<file path="config.mk">
export PLATFORM = ihp-sg13g2
export DESIGN_NAME = bcd_serial_converter
export DESIGN_NICKNAME = d
export VERILOG_FILES = /design/src/rtl/bcd_serial_converter.sv
export SDC_FILE = /design/constraint.sdc
export NUM_CORES = 1
export LEC_CHECK = 0
export ABC_AREA = 1
export BUFFER_PORTS_ARGS = -buffer_cell sg13g2_buf_1
export CORE_MARGIN = 22
export CORE_UTILIZATION = 45
export DETAILED_ROUTE_END_ITERATION = 12
export GPL_ROUTABILITY_DRIVEN = 0
export GPL_TIMING_DRIVEN = 0
export PLACE_DENSITY_LB_ADDON = 0.25
export SLEW_MARGIN = 30
export SYNTH_ARGS = -nofsm -noshare
export SYNTH_HDL_FRONTEND = slang
export SYNTH_SLANG_ARGS = --single-unit
</file>
<file path="constraint.sdc">
create_clock -name clk -period 1.2 [get_ports clk]
set_clock_uncertainty 0.2 [all_clocks]
set_input_delay 0.06 -clock clk [delete_from_list [all_inputs] [get_ports clk]]
set_output_delay 0.06 -clock clk [all_outputs]
set_load 0.05 [all_outputs]
</file>
<file path="src/rtl/bcd_serial_converter.sv">
// Sequential binary-to-BCD converter (double dabble), one input bit per clock.
// Signed/unsigned operand, sticky overflow when the magnitude exceeds DIGITS digits.
module bcd_serial_converter #(
    parameter int WIDTH  = 8,
    parameter int DIGITS = 3
) (
    input  logic                  clk,
    input  logic                  rst,
    input  logic                  start,
    input  logic                  signed_mode,
    input  logic [WIDTH-1:0]      bin,
    output logic                  busy,
    output logic                  done,
    output logic [4*DIGITS-1:0]   bcd,
    output logic                  neg,
    output logic                  ovf
);

    localparam int CW = $clog2(WIDTH + 1);
    localparam logic [CW-1:0]    CNT_INIT = CW'(WIDTH);
    localparam logic [CW-1:0]    CNT_ONE  = CW'(1);
    localparam logic [WIDTH-1:0] BIN_ONE  = WIDTH'(1);

    typedef enum logic {IDLE, SHIFT} state_t;

    state_t                state_reg, state_next;
    logic [WIDTH-1:0]      mag_reg, mag_next;
    logic [4*DIGITS-1:0]   digits_reg, digits_next;
    logic [CW-1:0]         cnt_reg, cnt_next;
    logic                  neg_int_reg, neg_int_next;
    logic                  ovf_int_reg, ovf_int_next;
    logic [4*DIGITS-1:0]   bcd_reg, bcd_next;
    logic                  neg_reg, neg_next;
    logic                  ovf_reg, ovf_next;
    logic                  done_reg, done_next;

    logic [4*DIGITS-1:0]   adj;
    logic [4*DIGITS-1:0]   shifted;
    logic                  carry_out;

    // Per-digit add-3 correction; digits never carry into each other here.
    genvar gi;
    generate
        for (gi = 0; gi < DIGITS; gi++) begin : g_adj
            assign adj[4*gi+3 -: 4] = (digits_reg[4*gi+3 -: 4] >= 4'd5)
                                    ? digits_reg[4*gi+3 -: 4] + 4'd3
                                    : digits_reg[4*gi+3 -: 4];
        end
    endgenerate

    assign shifted   = {adj[4*DIGITS-2:0], mag_reg[WIDTH-1]};
    assign carry_out = adj[4*DIGITS-1];

    always_ff @(posedge clk) begin
        if (rst) begin
            state_reg   <= IDLE;
            mag_reg     <= '0;
            digits_reg  <= '0;
            cnt_reg     <= '0;
            neg_int_reg <= 1'b0;
            ovf_int_reg <= 1'b0;
            bcd_reg     <= '0;
            neg_reg     <= 1'b0;
            ovf_reg     <= 1'b0;
            done_reg    <= 1'b0;
        end else begin
            state_reg   <= state_next;
            mag_reg     <= mag_next;
            digits_reg  <= digits_next;
            cnt_reg     <= cnt_next;
            neg_int_reg <= neg_int_next;
            ovf_int_reg <= ovf_int_next;
            bcd_reg     <= bcd_next;
            neg_reg     <= neg_next;
            ovf_reg     <= ovf_next;
            done_reg    <= done_next;
        end
    end

    always_comb begin
        state_next   = state_reg;
        mag_next     = mag_reg;
        digits_next  = digits_reg;
        cnt_next     = cnt_reg;
        neg_int_next = neg_int_reg;
        ovf_int_next = ovf_int_reg;
        bcd_next     = bcd_reg;
        neg_next     = neg_reg;
        ovf_next     = ovf_reg;
        done_next    = 1'b0;

        case (state_reg)
            IDLE: begin
                if (start) begin
                    state_next   = SHIFT;
                    // Most-negative input negates to itself, which is correct read as unsigned.
                    mag_next     = (signed_mode && bin[WIDTH-1]) ? (~bin + BIN_ONE) : bin;
                    neg_int_next = signed_mode & bin[WIDTH-1];
                    digits_next  = '0;
                    ovf_int_next = 1'b0;
                    cnt_next     = CNT_INIT;
                end
            end
            SHIFT: begin
                digits_next  = shifted;
                ovf_int_next = ovf_int_reg | carry_out;
                mag_next     = {mag_reg[WIDTH-2:0], 1'b0};
                cnt_next     = cnt_reg - CNT_ONE;
                if (cnt_reg == CNT_ONE) begin
                    state_next = IDLE;
                    bcd_next   = shifted;
                    neg_next   = neg_int_reg;
                    ovf_next   = ovf_int_reg | carry_out;
                    done_next  = 1'b1;
                end
            end
            default: state_next = IDLE;
        endcase
    end

    assign busy = (state_reg == SHIFT);
    assign done = done_reg;
    assign bcd  = bcd_reg;
    assign neg  = neg_reg;
    assign ovf  = ovf_reg;

endmodule

</file>
[After elaboration in Yosys (flattened, before gate mapping)]
Index checks and enable logic that the tools add are counted.
Word-level totals
  register bits: 42
  latch bits: 0
  memory bits (writable): 0
  bits in read-only memories: 0
  logic and storage cells: 44
  memories kept: 0
Operators by class
  add/sub/neg operators: 5
  multiply operators: 0
  div/mod/pow operators: 0
  order comparisons: 3
  equality and inequality tests: 2
  shift operators: 0
  muxes and demuxes: 16
  bitwise logic cells: 4
  reductions and logical operators: 4
Operators by type and width (count)
  12-bit one-hot mux with 2 select lines: 1
  4-bit two-way mux: 4
  8-bit two-way mux: 2
  8-bit one-hot mux with 2 select lines: 1
  4-bit by 2-bit adder with 4-bit output, second input constant: 3
  4-bit by 3-bit greater-or-equal comparator with 1-bit output, second input constant: 3
  12-bit two-way mux: 1
  8-bit by 1-bit adder with 8-bit output, second input constant: 1
  8-bit NOT: 1
  4-bit one-hot mux with 2 select lines: 1
  4-bit by 1-bit equality test with 1-bit output, second input constant: 1
  1-bit two-way mux: 4
  1-bit one-hot mux with 2 select lines: 2
  2-bit AND reduction: 2
  4-bit by 1-bit subtractor with 4-bit output, second input constant: 1
  2-bit != test, second input constant: 1
  2-bit OR reduction: 1
  1-bit AND: 1
  1-bit logical AND: 1
  1-bit NOT: 1
  1-bit OR: 1

[Logic depth before layout (Yosys ltp)]
Gate-level depths: netlist (run 1).
  depth in word-level cells: 5
  gate-level depth with buffers: 9

[Worst setup path after synthesis (run 1)]
Ideal clock, no wire load.
  path type: register -> register
  start: register state_reg (netlist: busy)
  end: register cnt_reg[3]
  setup time: 127 ps
  data arrival time: 848 ps
  slack: 26 ps
  cell stages (with the launch flop): 9
  buffers on the path: 1
  cell sequence: dfrbpq_1 > buf_8 > nand2_1 > nor2_1 > inv_1 > nor2_1 > inv_1 > nor2b_1 > nor3_1
On the way
  longest elaborated chain between the ends: 2
  elaborated cells between the ends (all ways): 3
RTL lines
  start, declared: RTL line 26  | state_t state_reg, state_next;
  start signal, assigned: RTL line 67  | state_reg <= state_next;
  1-bit NOT (no line)
  4-bit one-hot mux with 2 select lines / 2-bit != test (equally long branches)
  end signal, assigned: RTL line 70  | cnt_reg <= cnt_next;
  end, declared: RTL line 29  | logic [CW-1:0] cnt_reg, cnt_next;
Parallel ways exist; a longest one is shown, timed or not.
A chain may end at the register's enable or synchronous reset.

[Final worst setup path (run 1)]
  start: register cnt_reg[0]
  end: register bcd_reg[3] (netlist: bcd[3])
On the way
  longest elaborated chain between the ends: 2
RTL lines
  4-bit by 1-bit equality test with 1-bit output: RTL line 109  | if (cnt_reg == CNT_ONE) begin
  2-bit AND reduction (no line)
  end signal, assigned: RTL line 73  | bcd_reg <= bcd_next;
  end, declared: RTL line 32  | logic [4*DIGITS-1:0] bcd_reg, bcd_next;
No other way between the ends.

==> impl_metrics.tcl, run 1 <==
set metrics [dict create \
    status "finished, final reports clean" \
    postSynthAreaPerCell_sq_um 15.41 \
    max-vdd-ir-drop_mv 8.099 \
    cts_made_buffers 9 \
    final_cell_mix "48 x nand2_1, 42 x tiehi, 40 x dfrbpq_1, 39 x buf_1, 36 x inv_1" \
    n_antenna_cell 0 \
    yosysTopAreaCell "dfrbpq_1" \
    hold_violations 0 \
    cp_cell_sequence "inv_2 > nor4_2 > nand2_2 > nor2_2 > buf_8 > buf_16 > nand2_1 > o21ai_1" \
    cts_tree "built" \
    ios 28 \
    worst_pin_slew_ps 223.0 \
    core_area_sq_um 8361 \
    min_from "rst" \
    wl_metal3_um 2868 \
    whs_ps 8.158 \
    drt_iter0_drc 80 \
    clkLatencyLatePin_ps 230 \
    worstRegToRegCells 8 \
    antenna_left 0 \
    path_clk_slew_ps 50 \
    yosysWarnings 1 \
    dr_wl_metal4_um 92 \
    n_tap_cell 0 \
    whs_path_depth 4 \
    dr.pass1.iters 4 \
    grt.total_usage_pct 5.348 \
    ys_seq_elements 42 \
    vias_per_cell 4.981 \
    antenna_found_initial 0 \
    cp.buffers_inverters 3 \
    num_vias 1798 \
    nNetsFinal 369 \
    yosysSeqAreaShare_pct 53.62 \
    synth_top_area_share_pct 53.62 \
    totalWireLength_um 6554 \
    grt_start_max_net_pins 9 \
    p_per_area_nw_per_um2 556.6 \
    io_buffer_count 26 \
    clock-sinks 42 \
    worstSetupStartpoint "cnt_reg[0]$_SDFFE_PP0P_" \
    path_delay_family "simple AND/OR/NAND/NOR gates" \
    crit_type "reg -> reg" \
    hold_path_end "neg_int_reg$_SDFFE_PP0P_" \
    crit_arrival_ps 1060 \
    drc 0 \
    post-route-period-util_pct 96.24 \
    critPathCaptureType "flop" \
    grt_pass1_vias 1908 \
    dieArea_sq_um 18590 \
    routedWlPerCell_um 18.16 \
    final_common_cell "nand2_1" \
    maxSlewHeadroom_pct 91.11 \
    drv_cap 0 \
    synth_area_leaders "dfrbpq_1 54%, nand2_1 11%, a21oi_1 5.9%" \
    crit_path_top_delay_cell "dfrbpq_2" \
    rows 24 \
    synthCells 249 \
    drive_above_1_share_pct 14.40 \
    finalInstanceArea_sq_um 4968 \
    cts_buffer_depth 2 \
    max_stage_delay_ps 200 \
    reg2reg_slack_ps 50 \
    drv_fanout 0 \
    wl_metal2_um 3593 \
    die_w_um 136.3 \
    slew_violations 0 \
    cp-start-kind "flop" \
    r2r-end "bcd[3]$_SDFFE_PP0P_" \
    setup_ws_ps 45.16 \
    regToRegStartpoint "cnt_reg[0]$_SDFFE_PP0P_" \
    hp-class "in -> reg" \
    grt_overflow 0 \
    finalSetupViolCount 0 \
    area_growth_syn_to_layout_pct 29.46 \
    die_height_um 136.3 \
    start_util_pct 45.90 \
    dp_hpwl_um 4955 \
    htreeDepth 3 \
    placed_cell_area_sq_um 4396 \
    fin_crit_ps 1155 \
    power_mw 2.765 \
    grt_pass1_wl_um 10810 \
    highest_layer "Metal4" \
    root_buffer "buf_4" \
    fmaxAchievable_mhz 865.9 \
    syn_area_sq_um 3837 \
    crit_fanout 8 \
    ys_types 26 \
    p_leak_nw 230.1 \
    fillers 486 \
    worstPathRequired_ps 1100 \
    dp_slack_ps -58.79 \
]
==> power by group <==
part	internal [mW]	switching, mW
clock network	0.290	0.317
registers	1.93	0.0134
logic	0.0945	0.118
total	2.32	0.449
==> how the worst max path moves through the flow <==
stage,cells after the start,slack (ps),to
floorplan,8,30,cnt_reg[3]$_SDFFE_PP0P_
global placement,6,90,mag_reg[5]$_SDFFE_PP0P_
detailed placement,7,-60,bcd[10]$_SDFFE_PP0P_
CTS,8,6,bcd[8]$_SDFFE_PP0P_
global route,8,-10,bcd[3]$_SDFFE_PP0P_
finish,8,50,bcd[3]$_SDFFE_PP0P_
==> worst reg2reg max path, stage by stage, from the launching register on <==
cell and delay [ps]:
dfrbpq_2 200, inv_2 30, nor4_2 150, nand2_2 80
nor2_2 100, buf_8 110, buf_16 70, nand2_1 50
o21ai_1 40
==> Yosys cell counts <==
master,instances
nand2_2,7
a21o_1,1
nor2_2,3
buf_2,2
nor4_1,1
nand3_1,4
nor3_2,1
a221oi_1,1
a22oi_1,9
nor2b_1,5
inv_2,2
nor3_1,2
xnor2_1,8
o21ai_1,21
nor4_2,1
nand4_1,1
nor2_1,12
buf_1,5
a21oi_1,25
tiehi,1
a21oi_2,1
nand3b_1,1
inv_1,34
nand2_1,56
dfrbpq_1,42
buf_8,3
==> timing repair <==
item,in CTS,in global routing
cloned,0,0
pin swaps,1,4
gates resized for setup,6,24
setup buffers,1,4
endpoints found under the hold margin,13,0
setup endpoints to repair,17,23
hold buffers,15,0
==> metrics by stage <==
step,util [%],cells,TNS [ps]
6_report,59.42,361,0
5_1_grt,59.42,361,-12.74
4_1_cts,57.70,357,0
3_5_place_dp,52.58,326,-495.6
3_3_place_gp,51.71,316,0
2_1_floorplan,-,290,0
==> area by class of cell <==
cell class                 instances  area (sq um)  area share [%]
sequential                        42          2061           41.49
multi-input combinational        160          1484           29.88
timing repair buffer              56         622.3           12.53
tie                               42         304.8           6.136
inverter                          36         206.8           4.164
clock buffer                       9         130.6           2.630
buffer                            10         125.2           2.520
clock inverter                     6         32.66          0.6574
==> per-layer routing <==
layer	global-route usage, %	up-vias
Metal1	-	1015
Metal2	13.87	763
Metal3	8.240	20
Metal4	0	0
Metal5	0	-
==> cells by family (layout without fill, tap and decap cells) <==
group | after synthesis | after routing | share of synthesized area [%]
buffers and inverters | 46 | 117 | 8.464
AND/OR/NAND/NOR | 94 | 94 | 20.19
AO/OA/AOI/OAI | 58 | 58 | 14.51
XOR/XNOR | 8 | 8 | 3.026
flip-flops | 42 | 42 | 53.62
other | 1 | 42 | 0.1891
(Power assumes the default switching activity.)
==> inputs of run 2 (changes only) <==
HOLD_SLACK_MARGIN = 0.03   (was unset)
==> impl_metrics.tcl, run 2 (synthesized netlist as in run 1, its figures left out) <==
set metrics [dict create \
    status "finished, final reports clean" \
    pwr-share-seq_pct 70.2 \
    wl_metal3_um 2857 \
    totalWireLength_um 6754 \
    vias_per_cell 4.939 \
    path_clk_slew_ps 40 \
    htreeDepth 3 \
    setup_ws_ps 57.81 \
    grt_overflow 0 \
    grt_start_max_net_pins 9 \
    final_common_cell "nand2_1" \
    root_buffer "buf_4" \
    max-vdd-ir-drop_mv 4.458 \
    cts_buffer_depth 2 \
    swShare_pct 16.41 \
    rows 24 \
    n_antenna_cell 0 \
    dp_hpwl_um 4955 \
    n_tap_cell 0 \
    start_util_pct 45.90 \
    cts_made_buffers 9 \
    routedWlPerCell_um 18.66 \
    crit_arrival_ps 1040 \
    power_mw 2.771 \
    crit_type "in -> reg" \
    final_cell_mix "53 x nand2_1, 42 x buf_1, 42 x tiehi, 39 x dfrbpq_1, 37 x inv_1" \
    cp-start-kind "input port" \
    die_height_um 136.3 \
    grt.total_usage_pct 5.455 \
    p_clk_share_pct 22.0 \
    hp-class "in -> reg" \
    worst_pin_slew_ps 220.9 \
    dr.pass1.iters 4 \
    final.setup.tns_ps 0 \
    placed_cell_area_sq_um 4396 \
    critPathCaptureType "flop" \
    drv_cap 0 \
    dr_wl_metal4_um 111 \
    p_sw_mw 0.4547 \
    dieArea_sq_um 18590 \
    maxSlewHeadroom_pct 91.19 \
    layout.cells.non_filler 362 \
    slew_violations 0 \
    area_growth_syn_to_layout_pct 28.42 \
    intPower_mw 2.316 \
    clkLatencyLatePin_ps 230 \
    grt_pass1_wl_um 11020 \
    place_inst 326 \
    drv_fanout 0 \
    worstPathRequired_ps 1100 \
    antenna_found_initial 0 \
    antenna_left 0 \
    ios 28 \
    drc 0 \
    grt_pass1_vias 1907 \
    post-route-period-util_pct 95.18 \
    drt_iter0_drc 101 \
    crit_fanout 8 \
    hold_violations 0 \
    drive_above_1_share_pct 12.98 \
    p_leak_nw 234.2 \
    core_area_sq_um 8361 \
    comb_power_share_pct 7.8 \
    io_buffer_count 26 \
    cts_tree "built" \
    clock-sinks 42 \
    finalSetupViolCount 0 \
    num_vias 1788 \
    fillers 478 \
    dp_slack_ps -58.79 \
    p_per_area_nw_per_um2 562.3 \
    wl_metal2_um 3785 \
    fmaxAchievable_mhz 875.5 \
    fin_crit_ps 1142 \
    finalInstanceArea_sq_um 4928 \
    nNetsFinal 370 \
    die_w_um 136.3 \
]
run 2: changes by cell type in the layout (fill, tap and decap cells not counted), sizes merged:
cell         change
dlygate4sd3      -1
buf              +2
run 2: cell type report:
| cell class | instances | area (sq um) | share of cell area (%) |
|---|---|---|---|
| sequential | 42 | 2063 | 41.86 |
| multi-input combinational | 160 | 1470 | 29.82 |
| timing repair buffer | 57 | 596.9 | 12.11 |
| tie | 42 | 304.8 | 6.186 |
| inverter | 36 | 205.0 | 4.161 |
| clock buffer | 9 | 130.6 | 2.651 |
| buffer | 10 | 125.2 | 2.541 |
| clock inverter | 6 | 32.66 | 0.6627 |
run 2: power by group through the flow:
stage               sequential [mW]  combinational [mW]  clock (mW)
floorplan                      1.97               0.109           0
global placement               1.97               0.153           0
detailed placement             1.97               0.165           0
CTS                            1.94               0.196       0.634
global route                   1.94               0.240       0.683
finish                         1.95               0.216       0.610
run 2: per-stage QoR:
step / hold WS, ps / util, %
finish: 15.15 / 58.94
global placement: 79.80 / 51.71
floorplan: -48.89 / -
CTS: -102.0 / 57.51
global route: 31.36 / 58.94
detailed placement: 53.43 / 52.58
run 2: path summary, 6_finish.rpt:
| check | slack, ps | cells past startpoint | startpoint | to |
|---|---|---|---|---|
| worst max-delay path | 60 | 7 | start | mag_reg[2]$_SDFFE_PP0P_ |
| worst min-delay path | 20 | 6 | bin[2] | mag_reg[7]$_SDFFE_PP0P_ |
| worst max register to register | 80 | 6 | busy$_SDFF_PP0_ | mag_reg[2]$_SDFFE_PP0P_ |
| worst min register to register | 90 | 2 | ovf$_SDFFE_PP0P_ | ovf$_SDFFE_PP0P_ |
run 2: critical path, stage by stage:
cell	delay, ps
dlygate4sd3_1	360
buf_1	100
nor2_2	110
buf_2	130
buf_4	130
a22oi_1	60
a21oi_1	80
run 2: layer usage:
metal / global-route usage [%] / vias up / share of wire, %
Metal1: - / 1013 / -
Metal2: 14.34 / 754 / 56
Metal3: 8.260 / 21 / 42
Metal4: 0 / 0 / 1.6
Metal5: 0 / - / 0
run 2: repair_timing:
action | 4_1_cts | 5_1_grt
hold buffers | 14 | 1
setup buffers | 1 | 6
pin swaps | 1 | 5
endpoints found under the setup margin | 17 | 26
resized for setup | 6 | 19
hold endpoints to repair | 18 | 1
==> inputs of run 3 (changes only) <==
CAP_MARGIN = 20   (was unset)
CORE_UTILIZATION = 57   (was 45)
==> impl_metrics.tcl, run 3 (synthesized netlist as in run 1, its figures left out) <==
set metrics [dict create \
    drc 0 \
    cts_made_buffers 9 \
    root_buffer "buf_4" \
    totalWireLength_um 7048 \
    dp_hpwl_um 5179 \
    swShare_pct 16.14 \
    cts_buffer_depth 2 \
    dr.pass1.iters 4 \
    whs_ps 31.52 \
    worstSetupStartpoint "cnt_reg[0]$_SDFFE_PP0P_" \
    htreeDepth 3 \
    reg2reg_slack_ps 10 \
    grt_pass1_vias 1812 \
    dp_slack_ps -100.3 \
    final_cell_mix "47 x nand2_1, 42 x tiehi, 38 x dfrbpq_1, 37 x buf_1, 36 x inv_1" \
    p_per_area_nw_per_um2 559.4 \
    path_depth 7 \
    p_sw_mw 0.4450 \
    p_clk_share_pct 21.7 \
    crit_fanout 3 \
    crit_type "reg -> reg" \
    grt_start_max_net_pins 9 \
    worstRegToRegCells 7 \
    drt_iter0_drc 110 \
    layout.cells.non_filler 359 \
    ios 28 \
    final_common_cell "nand2_1" \
    fmaxAchievable_mhz 843.2 \
    nNetsFinal 367 \
    max-vdd-ir-drop_mv 8.534 \
    hp-class "in -> reg" \
    area_growth_syn_to_layout_pct 28.46 \
    finalInstanceArea_sq_um 4930 \
    slew_violations 0 \
    power_mw 2.758 \
    clock-sinks 42 \
    post-route-period-util_pct 98.83 \
    maxSlewHeadroom_pct 91.09 \
    cp.buffers_inverters 3 \
    crit_path_top_delay_cell "dfrbpq_2" \
    cp-start-kind "flop" \
    io_buffer_count 26 \
    critPathCaptureType "flop" \
    comb_power_share_pct 7.7 \
    placed_cell_area_sq_um 4396 \
    worst_pin_slew_ps 223.3 \
    clkLatencyLatePin_ps 220 \
    antenna_left 0 \
    status "finished, final reports clean" \
    fillers 284 \
    rows 21 \
    n_tap_cell 0 \
    pwr-share-seq_pct 70.6 \
    final.setup.tns_ps 0 \
    drv_cap 0 \
    max_stage_delay_ps 200 \
    postLayoutCoreUtil_pct 76.11 \
    worstPathRequired_ps 1100 \
    grt_pass1_wl_um 11140 \
    critPathCapture "neg$_SDFFE_PP0P_" \
    place_inst 326 \
    path_delay_family "simple AND/OR/NAND/NOR gates" \
    grt_setup_unrepaired "yes" \
    die_height_um 126.1 \
    n_antenna_cell 0 \
    path_clk_slew_ps 50 \
    grt.total_usage_pct 6.271 \
    finalSetupViolCount 0 \
    setup_ws_ps 14.06 \
    drv_fanout 0 \
    routedWlPerCell_um 19.63 \
    crit_arrival_ps 1080 \
    grt_overflow 0 \
    p_leak_nw 126.0 \
    cp_cell_sequence "inv_2 > nor4_2 > nand2_2 > nor2_2 > buf_2 > inv_1 > o21ai_1" \
    regToRegStartpoint "cnt_reg[0]$_SDFFE_PP0P_" \
    num_vias 1846 \
    vias_per_cell 5.142 \
    start_util_pct 59.24 \
    intPower_mw 2.313 \
    fin_crit_ps 1186 \
    core_area_sq_um 6477 \
    antenna_found_initial 0 \
    cts_tree "built" \
    die_w_um 126.1 \
    hold_violations 0 \
    r2r-end "neg$_SDFFE_PP0P_" \
    drive_above_1_share_pct 15.88 \
    dieArea_sq_um 15890 \
]
-- run 3: cell types whose count changed in the layout (fill, tap and decap cells not counted), sizes merged --
| cell | delta |
|---|---|
| dlygate4sd3 | -1 |
| buf | -3 |
| dlygate4sd2 | +1 |
-- run 3: final cells by class --
type                       instances  area [sq um]  share of cell area (%)
buffer                            10         125.2                   2.540
clock buffer                       9         130.6                   2.650
clock inverter                     6         32.66                  0.6625
inverter                          36         206.8                   4.196
multi-input combinational        160          1493                   30.29
sequential                        42          2065                   41.88
tie                               42         304.8                   6.183
timing repair buffer              54         571.5                   11.59
-- run 3: worst min path at each step --
stage	start	end	slack [ps]	cells past startpoint
after floorplan	start	cnt_reg[1]$_SDFFE_PP0P_	-50	1
after global placement	bcd[0]$_SDFFE_PP0P_	bcd[0]$_SDFFE_PP0P_	80	2
after detailed placement	rst	mag_reg[6]$_SDFFE_PP0P_	60	2
after CTS	start	cnt_reg[1]$_SDFFE_PP0P_	-160	2
after global routing	rst	neg_int_reg$_SDFFE_PP0P_	40	4
final	rst	neg_int_reg$_SDFFE_PP0P_	30	4
-- run 3: tightest hold or removal path: cells and delay by family --
kind                   cells  cell delay [ps]
buffers and inverters      2              230
AOI/OAI and AO/OA          2              130
-- run 3: power by group through the flow --
stage          sequential (mW)  clock (mW)  combinational [mW]
2_1_floorplan             1.97           0               0.109
3_3_place_gp              1.97           0               0.151
3_5_place_dp              1.97           0               0.167
4_1_cts                   1.94       0.611               0.193
5_1_grt                   1.95       0.671               0.234
6_report                  1.95       0.600               0.211
-- run 3: routing by layer --
layer   vias to the layer above  wire [um]  GRT usage (%)
Metal1                     1012          -              -
Metal2                      792       4015          17.65
Metal3                       42       2768          8.444
Metal4                        0        263         0.2087
Metal5                        -          0              0
-- run 3: what timing repair did --
| action | CTS | global route |
|---|---|---|
| setup endpoints to repair | 18 | 31 |
| resized for setup | 8 | 26 |
| hold buffers | 12 | 2 |
| pin swaps | 1 | 8 |
| setup buffers | 1 | 4 |
| gates cloned | 0 | 0 |
| endpoints found under the hold margin | 13 | 9 |
